<file path="src/rtl/rrf_alloc_ctrl_pkg.sv">
// Shared rename-register-file sizing constants for the allocation controller and its valid array.
package rrf_alloc_ctrl_pkg;

    localparam int RRF_TAG_W = 6;
    localparam int RRF_DEPTH = 2 ** RRF_TAG_W;
    localparam int RRF_CNT_W = RRF_TAG_W + 1;

endpackage

</file>
<file path="src/rtl/rrf_vld_array.sv">
// Per-entry RRF valid flops: two writeback set ports, two allocation clear ports, clear wins.
module rrf_vld_array
    import rrf_alloc_ctrl_pkg::*;
#(
    parameter int RRF_ENT_SEL = RRF_TAG_W,
    parameter int RRF_ENT_NUM = RRF_DEPTH
) (
    input  logic                   clk,
    input  logic                   rst,
    input  logic                   clr1_en,
    input  logic [RRF_ENT_SEL-1:0] clr1_tag,
    input  logic                   clr2_en,
    input  logic [RRF_ENT_SEL-1:0] clr2_tag,
    input  logic                   set1_en,
    input  logic [RRF_ENT_SEL-1:0] set1_tag,
    input  logic                   set2_en,
    input  logic [RRF_ENT_SEL-1:0] set2_tag,
    output logic [RRF_ENT_NUM-1:0] vld
);

    logic [RRF_ENT_NUM-1:0] set_mask;
    logic [RRF_ENT_NUM-1:0] clr_mask;

    always_comb begin
        set_mask = '0;
        clr_mask = '0;
        if (set1_en) set_mask[set1_tag] = 1'b1;
        if (set2_en) set_mask[set2_tag] = 1'b1;
        if (clr1_en) clr_mask[clr1_tag] = 1'b1;
        if (clr2_en) clr_mask[clr2_tag] = 1'b1;
    end

    // A freshly allocated entry is pending even if a stale writeback hits it this cycle.
    always_ff @(posedge clk or posedge rst) begin
        if (rst) begin
            vld <= '0;
        end else begin
            vld <= (vld | set_mask) & ~clr_mask;
        end
    end

endmodule

</file>
<file path="src/rtl/rrf_alloc_ctrl.sv">
// In-order ring allocator for the rename register file: tag hand-out, commit retire, flush rollback.
module rrf_alloc_ctrl
    import rrf_alloc_ctrl_pkg::*;
#(
    parameter int RRF_ENT_SEL = RRF_TAG_W,
    parameter int RRF_ENT_NUM = RRF_DEPTH
) (
    input  logic                   i_clk,
    input  logic                   i_rst,
    input  logic [1:0]             i_alloc_num,
    input  logic                   i_stall_in,
    output logic                   o_alloc_stall,
    output logic [RRF_ENT_SEL-1:0] o_rrftag1,
    output logic [RRF_ENT_SEL-1:0] o_rrftag2,
    input  logic [1:0]             i_com_num,
    input  logic                   i_wb1_en,
    input  logic                   i_wb2_en,
    input  logic [RRF_ENT_SEL-1:0] i_wb1_tag,
    input  logic [RRF_ENT_SEL-1:0] i_wb2_tag,
    input  logic                   i_flush,
    input  logic [RRF_ENT_SEL-1:0] i_flush_ptr,
    output logic [RRF_ENT_SEL:0]   o_free_cnt,
    output logic [RRF_ENT_SEL-1:0] o_com_ptr,
    output logic [RRF_ENT_NUM-1:0] o_rrf_vld
);

    localparam int CNT_W = RRF_ENT_SEL + 1;

    logic [RRF_ENT_SEL-1:0] alloc_ptr;
    logic [RRF_ENT_SEL-1:0] com_ptr;
    logic [RRF_ENT_SEL-1:0] com_ptr_next;
    logic [RRF_ENT_SEL-1:0] flush_dist;
    logic [CNT_W-1:0]       free_cnt;
    logic [CNT_W-1:0]       free_cnt_next;
    logic [1:0]             alloc_eff;

    // Stall looks only at the registered count; commits free space one cycle later.
    assign o_alloc_stall = CNT_W'(i_alloc_num) > free_cnt;
    assign alloc_eff     = (!i_stall_in && !o_alloc_stall && !i_flush) ? i_alloc_num : 2'd0;

    assign o_rrftag1  = alloc_ptr;
    assign o_rrftag2  = alloc_ptr + RRF_ENT_SEL'(1);
    assign o_free_cnt = free_cnt;
    assign o_com_ptr  = com_ptr;

    assign com_ptr_next = com_ptr + RRF_ENT_SEL'(i_com_num);
    // Ring distance from the surviving oldest entry to the flush point is what stays in flight.
    assign flush_dist   = i_flush_ptr - com_ptr_next;

    always_comb begin
        if (i_flush) begin
            free_cnt_next = CNT_W'(RRF_ENT_NUM) - CNT_W'(flush_dist);
        end else begin
            free_cnt_next = free_cnt - CNT_W'(alloc_eff) + CNT_W'(i_com_num);
        end
    end

    always_ff @(posedge i_clk or posedge i_rst) begin
        if (i_rst) begin
            alloc_ptr <= '0;
            com_ptr   <= '0;
            free_cnt  <= CNT_W'(RRF_ENT_NUM);
        end else begin
            alloc_ptr <= i_flush ? i_flush_ptr : alloc_ptr + RRF_ENT_SEL'(alloc_eff);
            com_ptr   <= com_ptr_next;
            free_cnt  <= free_cnt_next;
        end
    end

    rrf_vld_array #(
        .RRF_ENT_SEL (RRF_ENT_SEL),
        .RRF_ENT_NUM (RRF_ENT_NUM)
    ) u_vld (
        .clk      (i_clk),
        .rst      (i_rst),
        .clr1_en  (alloc_eff != 2'd0),
        .clr1_tag (o_rrftag1),
        .clr2_en  (alloc_eff == 2'd2),
        .clr2_tag (o_rrftag2),
        .set1_en  (i_wb1_en),
        .set1_tag (i_wb1_tag),
        .set2_en  (i_wb2_en),
        .set2_tag (i_wb2_tag),
        .vld      (o_rrf_vld)
    );

    a_alloc_num_legal: assert property (@(posedge i_clk) disable iff (i_rst)
        i_alloc_num != 2'd3);
    a_com_within_alloc: assert property (@(posedge i_clk) disable iff (i_rst)
        CNT_W'(i_com_num) <= CNT_W'(RRF_ENT_NUM) - free_cnt);
    a_flush_not_empty_when_full: assert property (@(posedge i_clk) disable iff (i_rst)
        !(i_flush && free_cnt == '0 && i_flush_ptr == alloc_ptr));

endmodule

</file>
<file path="config.mk">
export PLATFORM = ihp-sg13g2
export DESIGN_NAME = rrf_alloc_ctrl
export DESIGN_NICKNAME = d
export VERILOG_FILES = /design/src/rtl/rrf_alloc_ctrl_pkg.sv /design/src/rtl/rrf_vld_array.sv /design/src/rtl/rrf_alloc_ctrl.sv
export SDC_FILE = /design/constraint.sdc
export NUM_CORES = 1
export LEC_CHECK = 0
export ABC_AREA = 1
export BUFFER_PORTS_ARGS = -buffer_cell sg13g2_buf_2
export CAP_MARGIN = 20
export CORE_ASPECT_RATIO = 1.25
export CORE_MARGIN = 20
export CORE_UTILIZATION = 50
export DETAILED_ROUTE_END_ITERATION = 10
export MAX_ROUTING_LAYER = Metal4
export PLACE_DENSITY = 0.79
export SLEW_MARGIN = 40
export SYNTH_ARGS = -nofsm -noshare
export SYNTH_HDL_FRONTEND = slang
export SYNTH_SLANG_ARGS = --single-unit
</file>
<file path="constraint.sdc">
create_clock -name i_clk -period 1.6 [get_ports i_clk]
set_input_delay 0 -clock i_clk [delete_from_list [all_inputs] [get_ports i_clk]]
set_output_delay 0 -clock i_clk [all_outputs]
set_load 0.01 [all_outputs]
</file>
==> summary.txt, run 1 <==
Outcome
  – Status: complete, but fails checks
  – Violated checks: fanout limit, setup timing

Global route
  – Vias in the first global route: 5529
  – Largest net degree at the start of global routing: 17
  – GRT Util Overall: 16.10%
  – First-pass GRT wire length: 39690 um
  – Initial antenna violation count: 0
  – Remaining Overflow, GRT: 0

Route
  – Metal3 WL: 11240 um
  – TritonRoute pass-1 iters: 5
  – Via count: 5845
  – Post-DR wirelength/cell: 32.08 um
  – Metal2 WL: 12400 um
  – Metal4 wire length: 3054 um
  – Drt via density: 7.025
  – Routed Antenna Nets: 0
  – # DRC: 0
  – WL final: 26690 um
  – DR iter-0 viols: 788

Synth
  – Unique masters post-synth: 31
  – Cell count after synthesis: 586
  – Synth Area per Inst: 15.42 um^2
  – Commonest register cell after synthesis: dfrbpq_1
  – Most instantiated cells after synthesis: 116 x a221oi_1, 83 x dfrbpq_1, 81 x nor2_1
  – Sequential share of the synthesized area: 44.99%
  – Post-synth top area share: 44.99%
  – Mapped cell area: 9038 um^2
  – Top cells by area, synth: dfrbpq_1 45%, a221oi_1 19%, nor2_1 6.5%
  – Yosys warns: 1
  – #FFs+latches synth: 83
  – Post-Syn Nets: 614
  – Most common cell in the synthesized netlist: a221oi_1
  – Cell taking the most area after synthesis: dfrbpq_1

Final layout
  – Share of cells above drive strength 1: 26.68%
  – NumNets Final: 849
  – Area of the multi-input gates: 4375 um^2
  – FF+latch area: 4077 um^2
  – Final Util: 67.34%
  – Synth-to-Final Area Change: 31.82%
  – Fill count: 853
  – ANT cells: 0

Timing
  – Period minus WS final: 1701 ps
  – Max Clk Rate: 0.5877 GHz
  – Final period util: 106.3%
  – Final Max Slew Viols: 0
  – Fin worst setup slack: -101.5 ps
  – Final hold vios: 0
  – Final setup vio count: 4
  – Setup_tns: -334.6 ps
  – RSZ-0062 raised after global routing: yes
  – Worst-Margin Slew: 595.8 ps
  – Slew margin rel.: 76.24%
  – Pins over their fanout limit: 1
  – Max Clock Skew: 3.281 ps

Power
  – Maximum vdd ir drop: 0.01260 V
  – Switching power: 2.666 mW
  – Pwr Density: 779.8 nW/um^2
  – Clk pwr share: 23.8%
  – Combinational share of power: 32.7%
  – Leakage Power: 448.0 nW
  – Sw Share: 28.69%
  – P_int: 6.625 mW
  – Part of the power in registers: 43.6%

Critical path
  – Peak fanout along the critical path: 3
  – Critical Path End Type: register
  – Startpoint types: register
  – Worst Path Arrival: 1880 ps
  – Setup CP Type: reg -> reg
  – Worst Path Required: 1780 ps

Floorplanning
  – Die H: 190.3 um
  – Die ar.: 30500 um^2
  – Die W: 160.3 um
  – # rows: 39
  – # Taps: 0
  – Core footprint: 17690 um^2
  – I/O pin cnt: 118
  – Initial cell density of the core: 51.09%

CTS
  – Worst-Skew Late Latency: 300 ps
  – Clock transition at path regs: 30 ps
  – CTS sink cnt: 83
  – CTS buffer count: 17
  – TritonCTS clock tree: done
  – Root Driver: buf_8
  – Clk buf depth: 2
  – H-tree depth: 4

Placement
  – HPWL after DPL: 20380 um
  – IO buf count: 117
  – Gpl congestion: 0.7717

Worst hold path
  – Worst Hold Class: in -> reg

Flow run
  – Maximum Capacitance Violations: 0
[cells in the final DEF, fill, tap and decap left out, drive strengths merged]
cell / synthesis / final
nand4: 3 / 3
buf: 32 / 255
nor2b: 5 / 5
and3: 1 / 1
nand3b: 2 / 2
xor2: 10 / 10
nor2: 86 / 86
nand2b: 8 / 8
xnor2: 20 / 20
dlygate4sd3: 0 / 10
nand3: 15 / 15
a22oi: 5 / 5
inv: 71 / 84
nor3: 43 / 43
a21oi: 16 / 16
nand2: 48 / 48
a21o: 4 / 4
o21ai: 16 / 16
and2: 2 / 2
dfrbpq: 83 / 83
a221oi: 116 / 116
[layout make-up]
class	count	share of cell area (%)
Clock inverter	13	0.5940
Inverter	71	3.564
Sequential cell	83	34.22
Multi-Input combinational cell	400	36.72
Timing Repair Buffer	248	18.61
Clock buffer	17	6.290
[worst paths after layout]
kind | startpoint | to | slack, ps | depth (start not counted)
setup / recovery | o_com_ptr[1] | o_free_cnt[5] | -100 | 18
hold / removal | i_alloc_num[0] | u_vld.vld[56] | 50 | 4
setup reg to reg | o_com_ptr[1] | o_free_cnt[5] | -100 | 18
hold reg to reg | u_vld.vld[20] | u_vld.vld[20] | 310 | 2
max in group asynchronous | i_rst | u_vld.vld[28] | 720 | 5
min in group asynchronous | i_rst | u_vld.vld[59] | 340 | 3
[per-layer routing]
layer	vias to the layer above	track usage, %	share of wire, %
Metal1	2712	-	-
Metal2	2669	29.23	46
Metal3	464	16.91	42
Metal4	0	1.912	11
Metal5	-	-	0
[cells by family after synthesis]
kind of cell	after synthesis	share of synthesized area, %
xor+xnor	30	4.818
flops	83	44.99
compound gates	157	23.07
simple gates	213	19.57
buf+inv	103	7.549
[power by group through the flow]
stage	logic [mW]	registers, mW	clock network [mW]
after floorplan	1.38	4.13	0
after global placement	2.54	4.03	0
after detailed placement	2.62	4.04	0
after CTS	2.77	4.03	2.23
after global routing	3.31	4.09	2.30
final	3.03	4.05	2.21
[flip-flops by register name (all words and copies together), names as in the netlist]
signal and flops:
o_rrftag1 6, u_vld.vld 64, o_free_cnt 7, o_com_ptr 6
[critical path, cell delays in order, from the launching register on]
cell and delay, ps:
dfrbpq_2 180, xnor2_1 110, buf_1 90, nand2_1 50, nand2_2 70, xnor2_1 140, nor2b_2 80, nor2b_2 50
o21ai_1 150, nand2_2 80, nand2_2 50, nand2_2 50, nand2_2 30, xnor2_1 80, buf_2 120, nor2_2 40
nor2_1 90, nand2_1 80, nand2_1 30
[metrics by stage]
step	total power, mW	instance area [um^2]	hold WS (ps)	setup slack (ps)	instances
after global routing	9.708	11910	75.22	-230.9	832
after CTS	9.025	11520	38.93	-109.0	804
after detailed placement	6.665	10480	195.1	-118.9	759
after global placement	6.564	10480	190.8	-19.41	759
after floorplan	5.518	9039	102.7	44.66	586
final	9.291	11910	54.69	-101.5	832
[repair_timing]
action	4_1_cts	5_1_grt
hold buffers	10	0
setup buffers	5	29
setup endpoints to repair	5	68
gates resized for setup	6	47
endpoints found under the hold margin	12	0
pin swaps	12	37
No activity file was read; power rests on OpenSTA's default activity.
==> run 2: changes to the inputs <==
Settings changed: CELL_PAD_IN_SITES_DETAIL_PLACEMENT set to 1, CELL_PAD_IN_SITES_GLOBAL_PLACEMENT set to 2, CORE_UTILIZATION 50 to 32.
==> summary.txt, run 2 (synthesis gave the netlist of run 1 again) <==
Timing
  – Fin worst setup slack: -149.5 ps (-48.01 ps)
  – Worst-Margin Slew: 508.6 ps (-87.16 ps)
  – Final period util: 109.3% (+3.0 points)
  – Setup_tns: -369.3 ps (-34.65 ps)
  – Pins over their fanout limit: 1 (unchanged)
  – Max Clk Rate: 0.5716 GHz (-2.7%)
  – Slew margin rel.: 79.71% (+3.5 points)
  – RSZ-0062 raised after global routing: yes
  – Final setup vio count: 4 (unchanged)
  – Period minus WS final: 1749 ps (+48.01 ps)
  – Max Clock Skew: 8.012 ps (+4.731 ps)
  – Min Hold Slack: 90.02 ps (+35.33 ps)
  – Final Max Slew Viols: 0 (unchanged)
  – Final hold vios: 0 (unchanged)

Final layout
  – Fill count: 1938 (+130%)
  – Commonest non-fill, non-tap cells in the layout: 125 x buf_2, 117 x buf_1, 116 x a221oi_1
  – Commonest non-fill, non-tap cell in the layout: buf_2
  – NumNets Final: 854 (+0.59%)
  – Post-route cell area: 11860 um^2 (-0.41%)
  – Top reg by flops: u_vld.vld
  – Share of cells above drive strength 1: 24.85% (-1.8 points)
  – Max reg flops: 64 (unchanged)
  – ANT cells: 0 (unchanged)
  – Synth-to-Final Area Change: 31.28%

Critical path
  – Critical Path End Type: register
  – R2R Setup Slk: -150 ps (-50 ps)
  – Worst Path Required: 1780 ps (about the same)
  – CP Depth: 17 (-1)
  – Crit path largest cell delay: 190 ps (about the same)
  – CP top delay family: simple AND/OR/NAND/NOR gates
  – Startpoint types: register
  – Slowest CP cell: dfrbpq_1
  – Cell chain of the critical path: inv_2, nand2_1, nand2_2, nand3_1, nand3_1, buf_1, nand2_2, nand3_1, buf_1, nand2_2, nor2_2, a21oi_2, o21ai_1, nand3_1, nand3_1, nand3_1, nand2_1
  – Worst reg2reg path depth: 17 (-1)
  – Peak fanout along the critical path: 4 (+1)
  – Critical Path Most Common Cell: nand3_1
  – CP bufs+invs: 3 (+1)
  – Setup CP Type: reg -> reg
  – Worst Path Arrival: 1930 ps (+50 ps)

Global route
  – Vias in the first global route: 5783 (+4.6%)
  – Remaining Overflow, GRT: 0 (unchanged)
  – Initial antenna violation count: 0 (unchanged)
  – First-pass GRT wire length: 44150 um (+11%)
  – Largest net degree at the start of global routing: 17 (unchanged)
  – GRT Util Overall: 12.86% (-3.2 points)

Worst hold path
  – Hold-critical path depth: 4 (unchanged)
  – Worst Hold Class: in -> reg

Placement
  – Post-DP Area: 10570 um^2 (+0.87%)
  – Gpl congestion: 0.6770 (-12%)
  – Setup WS pre-CTS: -76.08 ps (+42.80 ps)
  – IO buf count: 117 (unchanged)
  – HPWL after DPL: 24000 um (+18%)

CTS
  – CTS buffer count: 17 (unchanged)
  – CTS sink cnt: 83 (unchanged)
  – Root Driver: buf_8
  – TritonCTS clock tree: done
  – Clk buf depth: 2 (unchanged)
  – H-tree depth: 4 (unchanged)
  – Clock transition at path regs: 30 ps (about the same)
  – Worst-Skew Late Latency: 310 ps (about the same)

Outcome
  – Status: complete, but fails checks
  – Violated checks: fanout limit, setup timing

Floorplanning
  – # Taps: 0 (unchanged)
  – Core footprint: 27170 um^2 (+54%)
  – Die ar.: 43370 um^2 (+42%)
  – # rows: 48 (+23%)
  – I/O pin cnt: 118 (unchanged)
  – Die H: 227.9 um (+20%)
  – Initial cell density of the core: 33.26% (-18 points)
  – Die W: 190.3 um (+19%)

Flow run
  – Maximum Capacitance Violations: 0 (unchanged)

Route
  – DR iter-0 viols: 485 (-38%)
  – Routed Antenna Nets: 0 (unchanged)
  – Drt via density: 6.881 (-2.1%)
  – # DRC: 0 (unchanged)
  – TritonRoute pass-1 iters: 5 (unchanged)
  – Via count: 5759 (-1.5%)
  – WL final: 30630 um (+15%)
  – Metal2 WL: 15420 um (+24%)
  – Metal3 WL: 12670 um (+13%)
  – Metal4 wire length: 2533 um (-17%)
  – Post-DR wirelength/cell: 36.59 um (+14%)

Power
  – Maximum vdd ir drop: 0.02003 V (+59%)
  – Pwr Density: 773.5 nW/um^2 (-0.81%)
  – Leakage Power: 945.5 nW (+110%)
  – Total Power: 9.177 mW (-1.2%)
[run 2: changes by cell type in the layout (fill, tap and decap cells not counted), moves of 2 or more]
cell           delta
nor2_1            -3
dlygate4sd3_1     -2
nor2_2            +3
dfrbpq_2          -2
buf_1            +23
buf_2            -12
buf_8             -3
dfrbpq_1          +2
[run 2: area by class of cell]
class	instances	area [um^2]	area share [%]
multi-input combinational	400	4391	37.01
clock inverter	13	70.76	0.5964
clock buffer	17	749.3	6.316
timing repair buffer	253	2157	18.18
inverter	71	422.8	3.563
sequential	83	4073	34.33
[run 2: final timing paths]
kind / start / endpoint
max in group asynchronous: i_rst / u_vld.vld[43]
setup / recovery: o_free_cnt[0] / o_free_cnt[5]
hold / removal: i_wb2_tag[4] / u_vld.vld[12]
min in group asynchronous: i_rst / u_vld.vld[60]
setup reg to reg: o_free_cnt[0] / o_free_cnt[5]
hold reg to reg: u_vld.vld[50] / u_vld.vld[50]
[run 2: power breakdown]
| group | internal, mW | switching, mW |
|---|---|---|
| Combinational | 1.26 | 1.63 |
| Clock | 1.52 | 0.716 |
| Sequential | 3.74 | 0.309 |
[run 2: what timing repair did]
action	in CTS	in global routing
hold buffers	8	0
pin swaps	19	32
endpoints found under the hold margin	10	0
setup endpoints to repair	33	47
setup buffers	13	17
resized for setup	13	28
[run 2: worst register-to-register path: stages, from the launching register on]
cell,delay (ps)
dfrbpq_1,190
inv_2,30
nand2_1,60
nand2_2,40
nand3_1,170
nand3_1,90
buf_1,100
nand2_2,60
nand3_1,60
buf_1,100
nand2_2,80
nor2_2,80
a21oi_2,60
o21ai_1,150
nand3_1,170
nand3_1,80
nand3_1,80
nand2_1,40
[run 2: routing by layer]
metal | GRT usage [%] | vias up | part of all wire, %
Metal2 | 23.46 | 2735 | 50
Metal1 | - | 2728 | -
Metal3 | 13.56 | 296 | 41
Metal4 | 1.354 | 0 | 8.3
Metal5 | - | - | 0
[run 2: through the flow]
| step | util [%] | std cells |
|---|---|---|
| floorplan | - | 586 |
| global placement | 38.90 | 772 |
| detailed placement | 38.90 | 772 |
| CTS | 42.96 | 823 |
| global route | 43.66 | 837 |
| finish | 43.66 | 837 |
==> run 3: changes to the inputs <==
Settings changed: RECOVER_POWER set to 100.
==> summary.txt, run 3 (synthesis gave the netlist of run 1 again) <==
Final layout
  – Post-route cell area: 11710 um^2 (-1.3%)
  – NumNets Final: 854 (unchanged)
  – Commonest non-fill, non-tap cell in the layout: buf_1
  – Synth-to-Final Area Change: 29.55%
  – Finished Layout Cells: 837 (unchanged)
  – Top reg by flops: u_vld.vld
  – ANT cells: 0 (unchanged)
  – Max reg flops: 64 (unchanged)
  – Commonest non-fill, non-tap cells in the layout: 202 x buf_1, 116 x a221oi_1, 79 x dfrbpq_1
  – Share of cells above drive strength 1: 14.58% (-10 points)
  – Final Util: 43.09% (-0.57 points)
  – Fill count: 1973 (+1.8%)

Flow run
  – Maximum Capacitance Violations: 0 (unchanged)

Placement
  – Dpl cells: 772 (unchanged)
  – IO buf count: 117 (unchanged)
  – Post-DP Area: 10570 um^2 (unchanged)
  – HPWL after DPL: 24000 um (unchanged)
  – Gpl congestion: 0.6770 (unchanged)

Worst hold path
  – Hold path startpoint: i_wb2_tag[4]
  – Worst Hold Class: in -> reg

Route
  – Drt via density: 6.926 (+0.66%)
  – Routed Antenna Nets: 0 (unchanged)
  – # DRC: 0 (unchanged)
  – WL final: 30580 um (-0.16%)
  – Post-DR wirelength/cell: 36.54 um (-0.16%)
  – Via count: 5797 (+0.66%)
  – DR iter-0 viols: 417 (-14%)
  – TritonRoute pass-1 iters: 5 (unchanged)

Critical path
  – Slowest CP cell: dfrbpq_2
  – Critical Path Most Common Cell: nand3_1
  – Crit path largest cell delay: 200 ps (about the same)
  – Setup CP Type: reg -> reg
  – Critical Path End Type: register
  – Crit path from: o_free_cnt[1]
  – Cell chain of the critical path: inv_4, nand2_2, nand2_2, nand3_1, nand3_1, buf_1, nand2_2, nand3_1, buf_1, nand2_2, nor2_2, a21oi_2, o21ai_1, nand3_1, nand3_1, nand3_1, nand2_1
  – Startpoint types: register
  – Worst r2r src: o_free_cnt[1]
  – Peak fanout along the critical path: 4 (unchanged)
  – Worst Path Required: 1790 ps (about the same)
  – Worst Path Arrival: 1930 ps (about the same)

Timing
  – RSZ-0062 raised after global routing: yes
  – Period minus WS final: 1740 ps (-9.706 ps)
  – Pins over their fanout limit: 1 (unchanged)
  – Slew margin rel.: 80.13% (+0.42 points)
  – Final period util: 108.7% (-0.61 points)
  – Max Clock Skew: 8.989 ps (+0.9771 ps)
  – Fin worst setup slack: -139.8 ps (+9.706 ps)
  – Max Clk Rate: 0.5748 GHz (+0.56%)
  – Final hold vios: 0 (unchanged)
  – Final setup vio count: 4 (unchanged)
  – Worst-Margin Slew: 498.1 ps (-10.52 ps)
  – Final Max Slew Viols: 0 (unchanged)

CTS
  – Worst-Skew Late Latency: 310 ps (about the same)
  – Clock transition at path regs: 30 ps (about the same)
  – H-tree depth: 4 (unchanged)
  – CTS sink cnt: 83 (unchanged)
  – CTS buffer count: 17 (unchanged)
  – TritonCTS clock tree: done
  – Root Driver: buf_8
  – Clk buf depth: 2 (unchanged)

Power
  – Combinational share of power: 30.4% (-1.1 points)
  – Switching power: 2.644 mW (-0.49%)
  – Total Power: 9.027 mW (-1.6%)
  – Leakage Power: 945.3 nW (about the same)
  – Pwr Density: 771.0 nW/um^2 (-0.32%)
  – Part of the power in registers: 44.7% (+0.6 points)
  – P_int: 6.382 mW (-2.1%)
  – Clk pwr share: 24.9% (+0.5 points)
  – Sw Share: 29.29% (+0.34 points)
  – Maximum vdd ir drop: 0.02012 V (+0.44%)

Floorplanning
  – I/O pin cnt: 118 (unchanged)
  – # Taps: 0 (unchanged)
  – Die W: 190.3 um (unchanged)
  – Core footprint: 27170 um^2 (unchanged)
  – Die H: 227.9 um (unchanged)
  – # rows: 48 (unchanged)
  – Initial cell density of the core: 33.26% (unchanged)
  – Die ar.: 43370 um^2 (unchanged)

Outcome
  – Violated checks: fanout limit, setup timing
  – Status: complete, but fails checks

Global route
  – Remaining Overflow, GRT: 0 (unchanged)
  – First-pass GRT wire length: 44150 um (unchanged)
  – Largest net degree at the start of global routing: 17 (unchanged)
  – Metal3 global-route usage: 13.56% (unchanged)
  – GRT Util Overall: 12.86% (unchanged)
  – Grt Metal2 use: 23.46% (unchanged)
  – Vias in the first global route: 5783 (unchanged)
  – Initial antenna violation count: 0 (unchanged)
  – Grt peak-use layer: Metal2
  – Metal4 usage: 1.354% (unchanged)
-- run 3: final cells by class --
class	count	area [um^2]	area share [%]
multi-input cells	400	4391	37.50
repair buffers	253	2003	17.11
clock buffers	17	749.3	6.400
flip-flops and latches	83	4073	34.79
inverters	71	420.9	3.595
clock inverters	13	70.76	0.6044
-- run 3: worst max-delay path, delay by kind of cell, from the launching register on --
family,cells,cell delay [ps]
simple gates,12,1000
buf+inv,3,240
compound gates,2,210
flops,1,200
-- run 3: routing by layer --
layer | vias to the layer above | routed length (um)
Metal5 | - | 0
Metal2 | 2782 | 15520
Metal1 | 2727 | -
Metal3 | 288 | 12700
Metal4 | 0 | 2358
-- run 3: timing repair --
| item | 4_1_cts | 5_1_grt |
|---|---|---|
| resized for setup | 13 | 28 |
| endpoints found under the hold margin | 10 | 0 |
| endpoints found under the setup margin | 33 | 47 |
| setup buffers | 13 | 17 |
| hold buffers | 8 | 0 |
| pin swaps | 19 | 32 |
-- run 3: through the flow --
step           setup TNS (ps)  worst slack, ps  hold WS (ps)
3_3_place_gp                0           0.3642         198.5
3_5_place_dp           -872.1           -76.08         196.4
2_1_floorplan               0            44.66         102.7
5_1_grt                -937.2           -276.4         61.46
6_report               -347.9           -139.8         86.62
4_1_cts                -130.2           -75.00         54.59
-- run 3: path summary, 6_finish.rpt --
path / end / slack [ps] / depth (start not counted)
min in group asynchronous: u_vld.vld[60] / 440 / 3
hold / removal: u_vld.vld[12] / 90 / 4
max in group asynchronous: u_vld.vld[43] / 620 / 5
setup / recovery: o_free_cnt[5] / -140 / 17
setup reg to reg: o_free_cnt[5] / -140 / 17
hold reg to reg: u_vld.vld[50] / 310 / 2
-- run 3: power by group through the flow --
stage	registers [mW]	clock network, mW	logic [mW]
floorplan	4.13	0	1.38
global placement	4.03	0	2.61
detailed placement	4.05	0	2.68
CTS	4.04	2.27	2.79
global route	4.09	2.36	3.06
finish	4.03	2.24	2.75
